## src/rtl/pipeline_hazard_ctrl.sv

```systemverilog
// pipeline_hazard_ctrl
//   Stall/flush sequencer for the 5-stage MIPS pipeline. It sits beside the ID-stage decoder.
//   It detects load-use and jr/jalr register hazards. It flushes on taken branches, which
//   resolve in EX, and on jumps, which resolve in ID. It also sequences the multi-cycle
//   mult/div unit and holds mfhi/mflo and back-to-back mult/div until HI/LO are valid.
//
//   Parameters
//     MD_LATENCY  mult/div busy cycles (>=1)
//     CNT_W       performance counter width
//
//   Optional feature macro: HAZARD_PERF_EN
//     Defined:   stall_cycles and flush_cycles count stall and flush cycles, saturating.
//     Undefined: both counters are tied to 0 and no counter flops exist.
//
//   Ports
//     clk, rst_n                          clock, async active-low reset
//     id_rs, id_rt, id_use_rs, id_use_rt  ID source registers and their use flags
//     id_jr, id_jump                      jr/jalr in ID, any jump in ID
//     id_md_start, id_md_read             mult/div start, mfhi/mflo in ID
//     ex_mem_read, ex_reg_write, ex_wr_reg  EX load, EX register write, EX destination
//     mem_mem_read, mem_wr_reg            MEM load and its destination
//     ex_branch_taken                     taken branch in EX
//     pc_write, ifid_write                PC and IF/ID enables
//     ifid_flush, idex_flush              bubble insertion
//     md_busy, md_done                    mult/div in progress, last busy cycle
//     stall_cycles, flush_cycles          performance counters
//
//   state | meaning
//   ------+--------------------------------------------
//   IDLE  | no mult/div in flight, HI/LO valid
//   BUSY  | mult/div running, cnt counts down to 0 (md_done)
module pipeline_hazard_ctrl #(
  parameter int MD_LATENCY = 32,
  parameter int CNT_W      = 16
) (
  input  logic             clk,
  input  logic             rst_n,
  input  logic [4:0]       id_rs,
  input  logic [4:0]       id_rt,
  input  logic             id_use_rs,
  input  logic             id_use_rt,
  input  logic             id_jr,
  input  logic             id_jump,
  input  logic             id_md_start,
  input  logic             id_md_read,
  input  logic             ex_mem_read,
  input  logic             ex_reg_write,
  input  logic [4:0]       ex_wr_reg,
  input  logic             mem_mem_read,
  input  logic [4:0]       mem_wr_reg,
  input  logic             ex_branch_taken,
  output logic             pc_write,
  output logic             ifid_write,
  output logic             ifid_flush,
  output logic             idex_flush,
  output logic             md_busy,
  output logic             md_done,
  output logic [CNT_W-1:0] stall_cycles,
  output logic [CNT_W-1:0] flush_cycles
);

  localparam int MD_CW = $clog2(MD_LATENCY + 1);
  localparam logic [MD_CW-1:0] MD_LOAD = MD_CW'(MD_LATENCY - 1);

  typedef enum logic {IDLE = 1'b0, BUSY = 1'b1} md_state_t;

  md_state_t        state, state_nxt;
  logic [MD_CW-1:0] cnt, cnt_nxt;

  logic lu_hz, jr_hz, md_hz;

  // Register 0 is hardwired to zero, so it never creates a dependence.
  always_comb begin
    lu_hz = ex_mem_read && (ex_wr_reg != 5'd0) &&
            ((id_use_rs && (ex_wr_reg == id_rs)) || (id_use_rt && (ex_wr_reg == id_rt)));
    jr_hz = id_jr && (((ex_reg_write && (ex_wr_reg != 5'd0)) && (ex_wr_reg == id_rs)) ||
                      ((mem_mem_read && (mem_wr_reg != 5'd0)) && (mem_wr_reg == id_rs)));
    md_hz = md_busy && (id_md_start || id_md_read);
  end

  always_comb begin
    pc_write   = 1'b1;
    ifid_write = 1'b1;
    ifid_flush = 1'b0;
    idex_flush = 1'b0;
    if (ex_branch_taken) begin
      ifid_flush = 1'b1;
      idex_flush = 1'b1;
    end else if (md_hz || lu_hz || jr_hz) begin
      pc_write   = 1'b0;
      ifid_write = 1'b0;
      idex_flush = 1'b1;
    end else if (id_jump) begin
      ifid_flush = 1'b1;
    end
  end

  always_ff @(posedge clk or negedge rst_n) begin
    if (!rst_n) begin
      state <= IDLE;
      cnt   <= '0;
    end else begin
      state <= state_nxt;
      cnt   <= cnt_nxt;
    end
  end

  // A start in BUSY is never accepted here. md_hz stalls it until the FSM is back in IDLE.
  always_comb begin
    state_nxt = state;
    cnt_nxt   = cnt;
    md_busy   = (state == BUSY);
    md_done   = (state == BUSY) && (cnt == '0);
    case (state)
      IDLE: begin
        if (id_md_start && !ex_branch_taken && !lu_hz && !jr_hz) begin
          state_nxt = BUSY;
          cnt_nxt   = MD_LOAD;
        end
      end
      BUSY: begin
        if (cnt == '0) begin
          state_nxt = IDLE;
        end else begin
          cnt_nxt = cnt - MD_CW'(1);
        end
      end
      default: begin
        state_nxt = IDLE;
        cnt_nxt   = '0;
      end
    endcase
  end

`ifdef HAZARD_PERF_EN
  logic [CNT_W-1:0] stall_q, flush_q;

  always_ff @(posedge clk or negedge rst_n) begin
    if (!rst_n) begin
      stall_q <= '0;
      flush_q <= '0;
    end else begin
      if (!pc_write && (stall_q != {CNT_W{1'b1}}))
        stall_q <= stall_q + CNT_W'(1);
      if ((ifid_flush || idex_flush) && (flush_q != {CNT_W{1'b1}}))
        flush_q <= flush_q + CNT_W'(1);
    end
  end

  assign stall_cycles = stall_q;
  assign flush_cycles = flush_q;
`else
  assign stall_cycles = '0;
  assign flush_cycles = '0;
`endif

endmodule
```

## config.mk

```make
export PLATFORM = asap7
export DESIGN_NAME = pipeline_hazard_ctrl
export DESIGN_NICKNAME = d
export VERILOG_FILES = /design/src/rtl/pipeline_hazard_ctrl.sv
export SDC_FILE = /design/constraint.sdc
export NUM_CORES = 1
export LEC_CHECK = 0
export ABC_AREA = 1
export BUFFER_PORTS_ARGS = -buffer_cell BUFx2_ASAP7_75t_R
export CAP_MARGIN = 25
export CORE_MARGIN = 3
export CORE_UTILIZATION = 48
export CORNER = TC
export DETAILED_ROUTE_END_ITERATION = 6
export GPL_ROUTABILITY_DRIVEN = 0
export PLACE_DENSITY = 0.92
export SYNTH_ARGS = -nofsm -noshare
export SYNTH_HDL_FRONTEND = slang
export SYNTH_SLANG_ARGS = --single-unit
export TNS_END_PERCENT = 50
```

## constraint.sdc

```tcl
# times in ps, capacitances in fF
create_clock -name clk -period 480 [get_ports clk]
set_clock_uncertainty 15 [all_clocks]
set_input_delay 120 -clock clk [delete_from_list [all_inputs] [get_ports clk]]
set_output_delay 120 -clock clk [all_outputs]
set_load 10 [all_outputs]
```

==> results.yml, run 1 <==
power:
  ir_drop_uv: 3890
  power_density_nw_per_um2: 8090
  p_leak_uw: 0.0114
worst_setup_path:
  reg2reg_slack_ps: 215
  cp_slowest_cell: "OR3x1"
  crit_start: "ex_wr_reg[2]"
  crit_path_end_kind: "output port"
  cp_common_cell: "BUFx2"
  r2r_start: "cnt[0]$_DFFE_PN0P_"
  crit_family: "simple AND/OR/NAND/NOR gates"
  crit_cells: 9
  critPathCapture: "ifid_flush"
  worstSetupPathType: "in -> out"
  critPathArrivalTime_ps: 338
  cp.required_ps: 345
  path_buf_inv: 2
  cpPeakStageDelay_ps: 42
  rr_worst_depth: 7
  crit_path_max_fanout: 3
  crit_chain: "BUFx2 > XNOR2x1 > NAND3x2 > NOR2x1 > NAND2x1 > AOI21x1 > OR3x1 > OAI21x1 > BUFx2"
  rr_endpoint: "cnt[1]$_DFFE_PN0P_"
  cp-start-kind: "input pin"
clocking:
  htreeDepth: 1
  cts_tree: "built"
  clk_pin_slew_ps: 14
  insertion_delay_ps: 37
  cts.sinks: 7
  cts_buffers: 3
  cts_buffer_depth: 2
  cts_setup_buffers: 0
  cts_resized: 0
  clockRootBuffer: "BUFx2"
  cts_hold_buf: 0
global_routing:
  grt_pass1_wl_um: 597
  first_global_vias: 1138
  grt-ovfl-total: 0
  track_usage_pct: 3.68
  grt_max_degree: 8
synthesis:
  syn-cell-area_um2: 14.5
  synth_seq_area_share_pct: 18.3
  ys.flop_type: "DFFASRHQNx1"
  yosys.cell_count.top_type: "BUFx2"
  synth_cell_types: 24
  ys_seq_elements: 7
  synth_area_leaders: "DFFASRHQNx1 (18%), BUFx2 (17%), NOR2x1 (7.2%)"
  synthTopCellsByCount: "BUFx2 (34), INVx1 (17), NOR2x1 (12)"
  yosysTopAreaCell: "DFFASRHQNx1"
  synthCells: 134
  synthArstFlopShare_pct: 100
  postSynthAreaPerCell_um2: 0.108
  synth_top_cell_area_share_pct: 18.3
  synth_warnings: 1
outcome:
  status: "finished clean"
final_layout:
  post-route-util_pct: 63.8
  multi_input_area_um2: 8.44
  fillers: 153
  syn_to_final_growth_pct: 22.9
  seqCellArea_um2: 2.65
  nets: 211
  antennaDiodeCount: 0
  drive_gt1_share_pct: 37.1
timing:
  fin_crit_ps: 473
  hold_viol: 0
  period_share_pct: 98.4
  setup-violations-final: 0
  tightest_slew_ps: 76.3
  maxSlewViolCount: 0
  clock.fmax_mhz: 2120
  slew_headroom_pct: 76.2
  fin_setup_tns_ps: 0
detailed_routing:
  wl_per_cell_um: 1.86
  vias: 1048
  first_iter_violations: 18
  drc: 0
  dr.pass1.iters: 2
  wl_um: 401
  avgViaCountPerCell: 4.85
  antenna_left: 0
die:
  std_cell_rows: 19
  die_h_um: 11.5
  core-area_um2: 28.0
  die-area_um2: 132
  io_pins: 70
  die_w_um: 11.5
  initial_core_util_pct: 51.9
job:
  maxCapViolCount: 0
placement:
  port-buffer-count: 37
  place_hpwl_um: 394
hold_path:
  hold_class: "reg -> reg"
==> where the power goes <==
group | internal, uW | switching [uW]
sequential | 28.1 | 8.91
combinational | 32.3 | 60.6
clock | 8.37 | 6.21
total | 68.7 | 75.7
==> cell families after synthesis <==
family,Yosys count,synth area share (%)
flip-flops,7,18.3
other,2,0.602
AND/OR/NAND/NOR,39,28.2
XOR/XNOR,11,12.8
AO/OA/AOI/OAI,21,16.8
buffers and inverters,54,23.4
==> how the worst min path moves through the flow <==
stage                     slack (ps)  cells past startpoint                  to                from
after detailed placement          44                      1  cnt[2]$_DFFE_PN0P_  cnt[2]$_DFFE_PN0P_
after global routing              45                      1  cnt[2]$_DFFE_PN0P_  cnt[2]$_DFFE_PN0P_
after global placement            43                      1  cnt[5]$_DFFE_PN0P_  cnt[5]$_DFFE_PN0P_
final                             42                      1  cnt[2]$_DFFE_PN0P_  cnt[2]$_DFFE_PN0P_
after floorplan                   41                      1  cnt[5]$_DFFE_PN0P_  cnt[5]$_DFFE_PN0P_
after CTS                         43                      1  cnt[2]$_DFFE_PN0P_  cnt[2]$_DFFE_PN0P_
==> stage by stage <==
stage	power [uW]	instances	hold slack [ps]	area (um2)	setup WS, ps
2_1_floorplan	121	171	40.8	16.2	14.5
3_3_place_gp	129	212	43.2	17.5	11.3
3_5_place_dp	130	212	43.7	17.5	6.10
4_1_cts	144	216	43.2	17.8	5.80
5_1_grt	150	216	44.6	17.8	-0.0000555
6_report	144	216	42.3	17.8	7.49
==> final cells by class <==
| cell class | instances | area share (%) |
|---|---|---|
| tie | 39 | 9.56 |
| timing repair buffer | 37 | 15.3 |
| tap | 38 | 6.21 |
| inverter | 20 | 5.15 |
| sequential | 7 | 14.9 |
| clock buffer | 4 | 1.63 |
| multi-input combinational | 71 | 47.3 |
==> flip-flops by register name, indices dropped and copies added, names as in the netlist <==
name and count:
cnt 6, md_busy 1
==> placed cells by master (no fill, tap or decap) <==
master	n
OR3x1	2
OR4x2	1
AND3x1	3
NAND2x1	9
NOR3x1	3
DFFASRHQNx1	7
AND2x2	3
TIELOx1	32
BUFx3	2
AND3x4	1
INVx1	17
XNOR2x1	6
XNOR2x2	1
AOI22x1	3
BUFx2	39
XOR2x2	4
OAI21x1	4
INVx2	3
NOR2x1	12
OR2x2	1
NAND2x2	3
AOI21x1	7
NAND3x2	1
OA21x2	7
TIEHIx1	7
==> routing by layer <==
metal / global-route usage [%] / wire [um]
M2: 3.98 / 78
M3: 6.38 / 155
M4: 6.21 / 118
M5: 2.21 / 48
M6: 0 / 0
M7: 0 / 0
Power figures use the tool's default switching activity.
==> run 2: changes to the inputs <==
--- a/config.mk
+++ b/config.mk
@@ -9,11 +9,11 @@
 export BUFFER_PORTS_ARGS = -buffer_cell BUFx2_ASAP7_75t_R
 export CAP_MARGIN = 25
 export CORE_MARGIN = 3
-export CORE_UTILIZATION = 48
+export CORE_UTILIZATION = 45
 export CORNER = TC
 export DETAILED_ROUTE_END_ITERATION = 6
 export GPL_ROUTABILITY_DRIVEN = 0
-export PLACE_DENSITY = 0.92
+export PLACE_DENSITY = 0.88
 export SYNTH_ARGS = -nofsm -noshare
 export SYNTH_HDL_FRONTEND = slang
 export SYNTH_SLANG_ARGS = --single-unit
==> constraint.sdc (replaced) <==
# times in ps, capacitances in fF
create_clock -name clk -period 470 [get_ports clk]
set_clock_uncertainty 15 [all_clocks]
set_input_delay 117.5 -clock clk [delete_from_list [all_inputs] [get_ports clk]]
set_output_delay 117.5 -clock clk [all_outputs]
set_load 10 [all_outputs]
==> run 2 against run 1 <==
Non-clock buffer count is the same. Setup slack lost 2.0 ps. Sequential share of layout area barely moved. Largest power group unchanged. Critical endpoint is now ifid_write. Register-to-register slack worse by 13 ps. Sequential power increased by 2%. Count of clock-buffer cells in the layout unchanged. Routed wire length stayed put. Clock power hardly changed. Die area up 3.2%. Highest routed layer unchanged.
==> results.yml, run 2 (same netlist as run 1, synthesis figures left out) <==
worst_setup_path:
  worstSetupPathType: "in -> out"
  critPathArrivalTime_ps: 332
  cp-start-kind: "input pin"
  crit_path_max_fanout: 3
  path_buf_inv: 2
  crit_path_end_kind: "output port"
  cp.required_ps: 338
  crit_family: "simple AND/OR/NAND/NOR gates"
  cpPeakStageDelay_ps: 42
  crit_chain: "BUFx2 > XNOR2x1 > NAND3x2 > NOR2x1 > NAND2x1 > AOI21x1 > OR3x1 > NAND2x2 > BUFx2"
  cp_common_cell: "BUFx2"
  cp_slowest_cell: "OR3x1"
detailed_routing:
  first_iter_violations: 17
  antenna_left: 0
  wl_um: 401
  wl_per_cell_um: 1.84
  vias: 1055
  dr.pass1.iters: 2
  drc: 0
  avgViaCountPerCell: 4.84
power:
  power_density_nw_per_um2: 8220
  ir_drop_uv: 4280
  p_comb_share_pct: 64.5
  power_uw: 147
  power.switching_fraction_pct: 52.4
  p_leak_uw: 0.0113
  clkPwrFrac_pct: 9.8
  p_seq_share_pct: 25.7
  p_int_uw: 70.0
  switchingPower_uw: 77.1
global_routing:
  grt_pass1_wl_um: 577
  grt-ovfl-total: 0
  track_usage_pct: 3.53
  grt_max_degree: 8
  first_global_vias: 1081
timing:
  fin_setup_tns_ps: 0
  slew_headroom_pct: 76.8
  rsz0062_at_grt: "true"
  setup-violations-final: 0
  clock.fmax_mhz: 2150
  fin_crit_ps: 464
  tightest_slew_ps: 74.1
  holdWs_ps: 42.9
  maxSlewViolCount: 0
  period_share_pct: 98.8
  hold_viol: 0
final_layout:
  largest_reg_flops: 6
  drive_gt1_share_pct: 37.1
  final_cell_mix: "BUFx2 (40), TIELOx1 (32), INVx1 (17)"
  nets: 211
  regMostFlops: "cnt"
  instances_no_fill: 218
  fillers: 184
  final_common_cell: "BUFx2"
  finalInstanceArea_um2: 17.9
  syn_to_final_growth_pct: 23.2
  antennaDiodeCount: 0
die:
  die_h_um: 11.7
  die-area_um2: 136
  io_pins: 70
  std_cell_rows: 20
  initial_core_util_pct: 47.9
  die_w_um: 11.7
  core-area_um2: 30.3
placement:
  placed_cell_area_um2: 17.6
  port-buffer-count: 37
  dp_cells: 214
  place_hpwl_um: 384
clocking:
  cts_buffers: 3
  htreeDepth: 1
  cts_hold_buf: 0
  clockRootBuffer: "BUFx2"
  clk_pin_slew_ps: 13
  cts_buffer_depth: 2
  cts.sinks: 7
  insertion_delay_ps: 36
  cts_tree: "built"
job:
  maxCapViolCount: 0
hold_path:
  hold_class: "reg -> reg"
outcome:
  status: "finished clean"
==> run 2: power groups by stage <==
stage	clock network, uW	logic [uW]	registers [uW]
floorplan	0	88.1	35.5
global placement	0	94.0	38.0
detailed placement	0	94.7	38.3
CTS	14.4	95.0	37.9
global route	15.4	99.1	38.4
finish	14.4	94.9	37.8
==> run 2: what timing repair did <==
| action | in CTS | in global routing |
|---|---|---|
| setup buffers | 0 | 0 |
| resized for setup | 0 | 1 |
| setup endpoints to repair | 0 | 3 |
==> run 2: area by class of cell <==
type                       count  area, um2  area share (%)
multi-input combinational     71       8.44            47.2
sequential                     7       2.65            14.8
tap                           40       1.17            6.52
inverter                      20      0.919            5.13
timing repair buffer          37       2.71            15.2
tie                           39       1.71            9.54
clock buffer                   4      0.292            1.63
==> run 2: path summary, 6_finish.rpt <==
| kind | start | to | slack, ps | depth (start not counted) |
|---|---|---|---|---|
| setup / recovery | ex_wr_reg[4] | ifid_write | 6 | 9 |
| hold / removal | cnt[5]$_DFFE_PN0P_ | cnt[5]$_DFFE_PN0P_ | 43 | 1 |
| setup reg to reg | cnt[0]$_DFFE_PN0P_ | cnt[1]$_DFFE_PN0P_ | 202 | 7 |
| hold reg to reg | cnt[5]$_DFFE_PN0P_ | cnt[5]$_DFFE_PN0P_ | 43 | 1 |
| max in group asynchronous | rst_n | cnt[5]$_DFFE_PN0P_ | 366 | 1 |
| min in group asynchronous | rst_n | cnt[1]$_DFFE_PN0P_ | 60 | 1 |
==> run 2: layer usage <==
layer  share of wire, %  wire (um)  track usage, %  up-vias
M7                    0          0               0        -
M6                    0          0               0        0
M5                   17         67            3.60        0
M4                   24         96            4.21       40
M3                   35        142            5.49       99
M2                   23         94            4.78      492
M1                    -          -               -      424
==> run 2: metrics by stage <==
| stage | util, % | setup slack (ps) |
|---|---|---|
| final | 59.0 | 5.52 |
| after global routing | 59.0 | -5.04 |
| after CTS | 58.9 | 3.58 |
| after detailed placement | 58.0 | 3.59 |
| after global placement | 58.0 | 5.53 |
| after floorplan | - | 9.52 |
==> run 2: worst register-to-register path: stages, from the launching register on <==
cell,delay [ps]
DFFASRHQNx1,75
NAND2x1,31
NOR2x1,26
AND3x1,27
AND3x4,27
INVx2,14
NAND2x2,16
AOI21x1,17
==> run 3: changes to the inputs <==
--- a/config.mk
+++ b/config.mk
@@ -8,12 +8,14 @@
 export ABC_AREA = 1
 export BUFFER_PORTS_ARGS = -buffer_cell BUFx2_ASAP7_75t_R
 export CAP_MARGIN = 25
+export CORE_ASPECT_RATIO = 0.5
 export CORE_MARGIN = 3
-export CORE_UTILIZATION = 45
+export CORE_UTILIZATION = 41
 export CORNER = TC
 export DETAILED_ROUTE_END_ITERATION = 6
 export GPL_ROUTABILITY_DRIVEN = 0
-export PLACE_DENSITY = 0.88
+export MAX_ROUTING_LAYER = M5
+export PLACE_DENSITY = 0.85
 export SYNTH_ARGS = -nofsm -noshare
 export SYNTH_HDL_FRONTEND = slang
 export SYNTH_SLANG_ARGS = --single-unit
==> constraint.sdc (replaced) <==
# times in ps, capacitances in fF
create_clock -name clk -period 380 [get_ports clk]
set_clock_uncertainty 15 [all_clocks]
set_input_delay 95 -clock clk [delete_from_list [all_inputs] [get_ports clk]]
set_output_delay 95 -clock clk [all_outputs]
set_load 10 [all_outputs]
==> run 3 against run 2 <==
The run now ends with negative setup slack unresolved. Sequential power is 18% higher. Non-clock buffer count is 6 higher. Via count stayed put. Setup slack worse by 25 ps. Worst hold slack worse by 6.1 ps. First-iteration DRC count is 65% lower. Die area is 7.9% higher. Critical path depth is 1 lower. Critical path type unchanged. Critical endpoint is now ifid_flush. Highest routed layer unchanged.
==> results.yml, run 3 (same netlist as run 1, synthesis figures left out) <==
final_layout:
  nets: 217
  regMostFlops: "cnt"
  final_common_cell: "TIELOx1"
  drive_gt1_share_pct: 39.1
  largest_reg_flops: 6
  antennaDiodeCount: 0
  final_cell_mix: "TIELOx1 (32), BUFx2 (28), INVx1 (17)"
  syn_to_final_growth_pct: 33.2
clocking:
  cts.sinks: 7
  cts_hold_buf: 0
  clockRootBuffer: "BUFx2"
  clk_pin_slew_ps: 14
  cts_tree: "built"
  cts_buffer_depth: 2
  insertion_delay_ps: 38
  htreeDepth: 1
  cts_buffers: 3
worst_setup_path:
  worstSetupPathType: "in -> out"
  cpPeakStageDelay_ps: 40
  cp-start-kind: "input pin"
  rr_worst_depth: 7
  crit_path_end_kind: "output port"
  crit_path_max_fanout: 4
  rr_endpoint: "cnt[2]$_DFFE_PN0P_"
  r2r_start: "cnt[0]$_DFFE_PN0P_"
  cp_slowest_cell: "OR3x1"
  cp.required_ps: 270
  critPathArrivalTime_ps: 289
  crit_chain: "BUFx6f > OR3x1 > OA21x2 > NAND2x1 > AOI21x1 > OR3x1 > OAI21x1 > BUFx6f"
  reg2reg_slack_ps: 113
global_routing:
  track_usage_pct: 4.60
  grt-ovfl-total: 0
  grt_pass1_wl_um: 627
  first_global_vias: 1134
  grt_max_degree: 8
timing:
  fin_setup_tns_ps: -59.7
  slew_headroom_pct: 82.7
  holdWs_ps: 36.8
  rsz0062_at_grt: "true"
  tightest_slew_ps: 55.4
  clock.fmax_mhz: 2510
  setup-violations-final: 4
  setup_ws_ps: -19.0
  period_share_pct: 105
  maxSlewViolCount: 0
  hold_viol: 0
  fin_crit_ps: 399
detailed_routing:
  avgViaCountPerCell: 4.98
  antenna_left: 0
  first_iter_violations: 6
  wl_um: 420
  drc: 0
  wl_per_cell_um: 1.98
  vias: 1055
  dr.pass1.iters: 2
placement:
  port-buffer-count: 37
  place_hpwl_um: 397
die:
  std_cell_rows: 14
  core-area_um2: 31.6
  die_h_um: 10.2
  die_w_um: 14.4
  initial_core_util_pct: 45.9
  die-area_um2: 147
  io_pins: 70
power:
  power_density_nw_per_um2: 9860
  p_leak_uw: 0.0149
  ir_drop_uv: 1610
outcome:
  failed_checks: "negative setup slack"
  status: "finished with violations"
job:
  maxCapViolCount: 0
hold_path:
  hold_class: "in -> async"
[run 3: changes by cell type in the layout (fill, tap and decap cells not counted), sizes merged]
| cell | change |
|---|---|
| BUF | +6 |
[run 3: worst max-delay path by stage]
stage                      start         end  depth (start not counted)  slack, ps
floorplan               id_rs[2]    pc_write                          7        -21
global placement    ex_wr_reg[0]    pc_write                          8        -38
detailed placement  ex_wr_reg[4]    pc_write                          9        -42
CTS                 ex_wr_reg[4]  ifid_flush                          9        -26
global route        ex_wr_reg[2]  ifid_flush                          9        -27
finish              ex_wr_reg[0]  ifid_flush                          8        -19
[run 3: layout make-up]
cell class              instances  area [um2]
fillers                       182        12.3
multi-input cells              71        8.44
repair buffers                 43        4.52
flip-flops and latches          7        2.65
tie cells                      39        1.71
inverters                      20       0.919
well taps                      28       0.816
clock buffers                   4       0.292
[run 3: timing repair]
item | in CTS | in global routing
gates resized for setup | 36 | 3
setup buffers | 1 | 0
hold endpoints to repair | 0 | 0
setup endpoints to repair | 4 | 5
pin swaps | 13 | 9
[run 3: critical path: cells and delay by family]
family / cells / cell delay [ps]
AOI/OAI and AO/OA: 3 / 62
buffers and inverters: 2 / 40
and+or+nand+nor: 3 / 88
[run 3: through the flow]
stage	util [%]	instances	total power, uW	setup WS (ps)	instance area, um2
after CTS	60.9	212	191	-26.2	19.3
after floorplan	-	171	154	-21.3	16.3
after global routing	61.2	212	198	-27.0	19.3
after global placement	55.9	207	164	-37.7	17.7
final	61.2	212	191	-19.0	19.3
after detailed placement	55.9	207	166	-42.3	17.7
[run 3: routing by layer]
layer  share of wire [%]  wire length, um  up-vias  GRT usage, %
M4                    21               90       45          3.88
M1                     -                -      432             -
M2                    23               96      491          4.40
M6                     0                0        0             -
M5                    14               57        0          2.41
M7                     0                0        -             -
M3                    42              176       87          7.00
[run 3: where the power goes]
part           internal (uW)  switching [uW]
Combinational           48.1            79.4
Sequential              35.5            9.24
Clock                   10.6            8.05
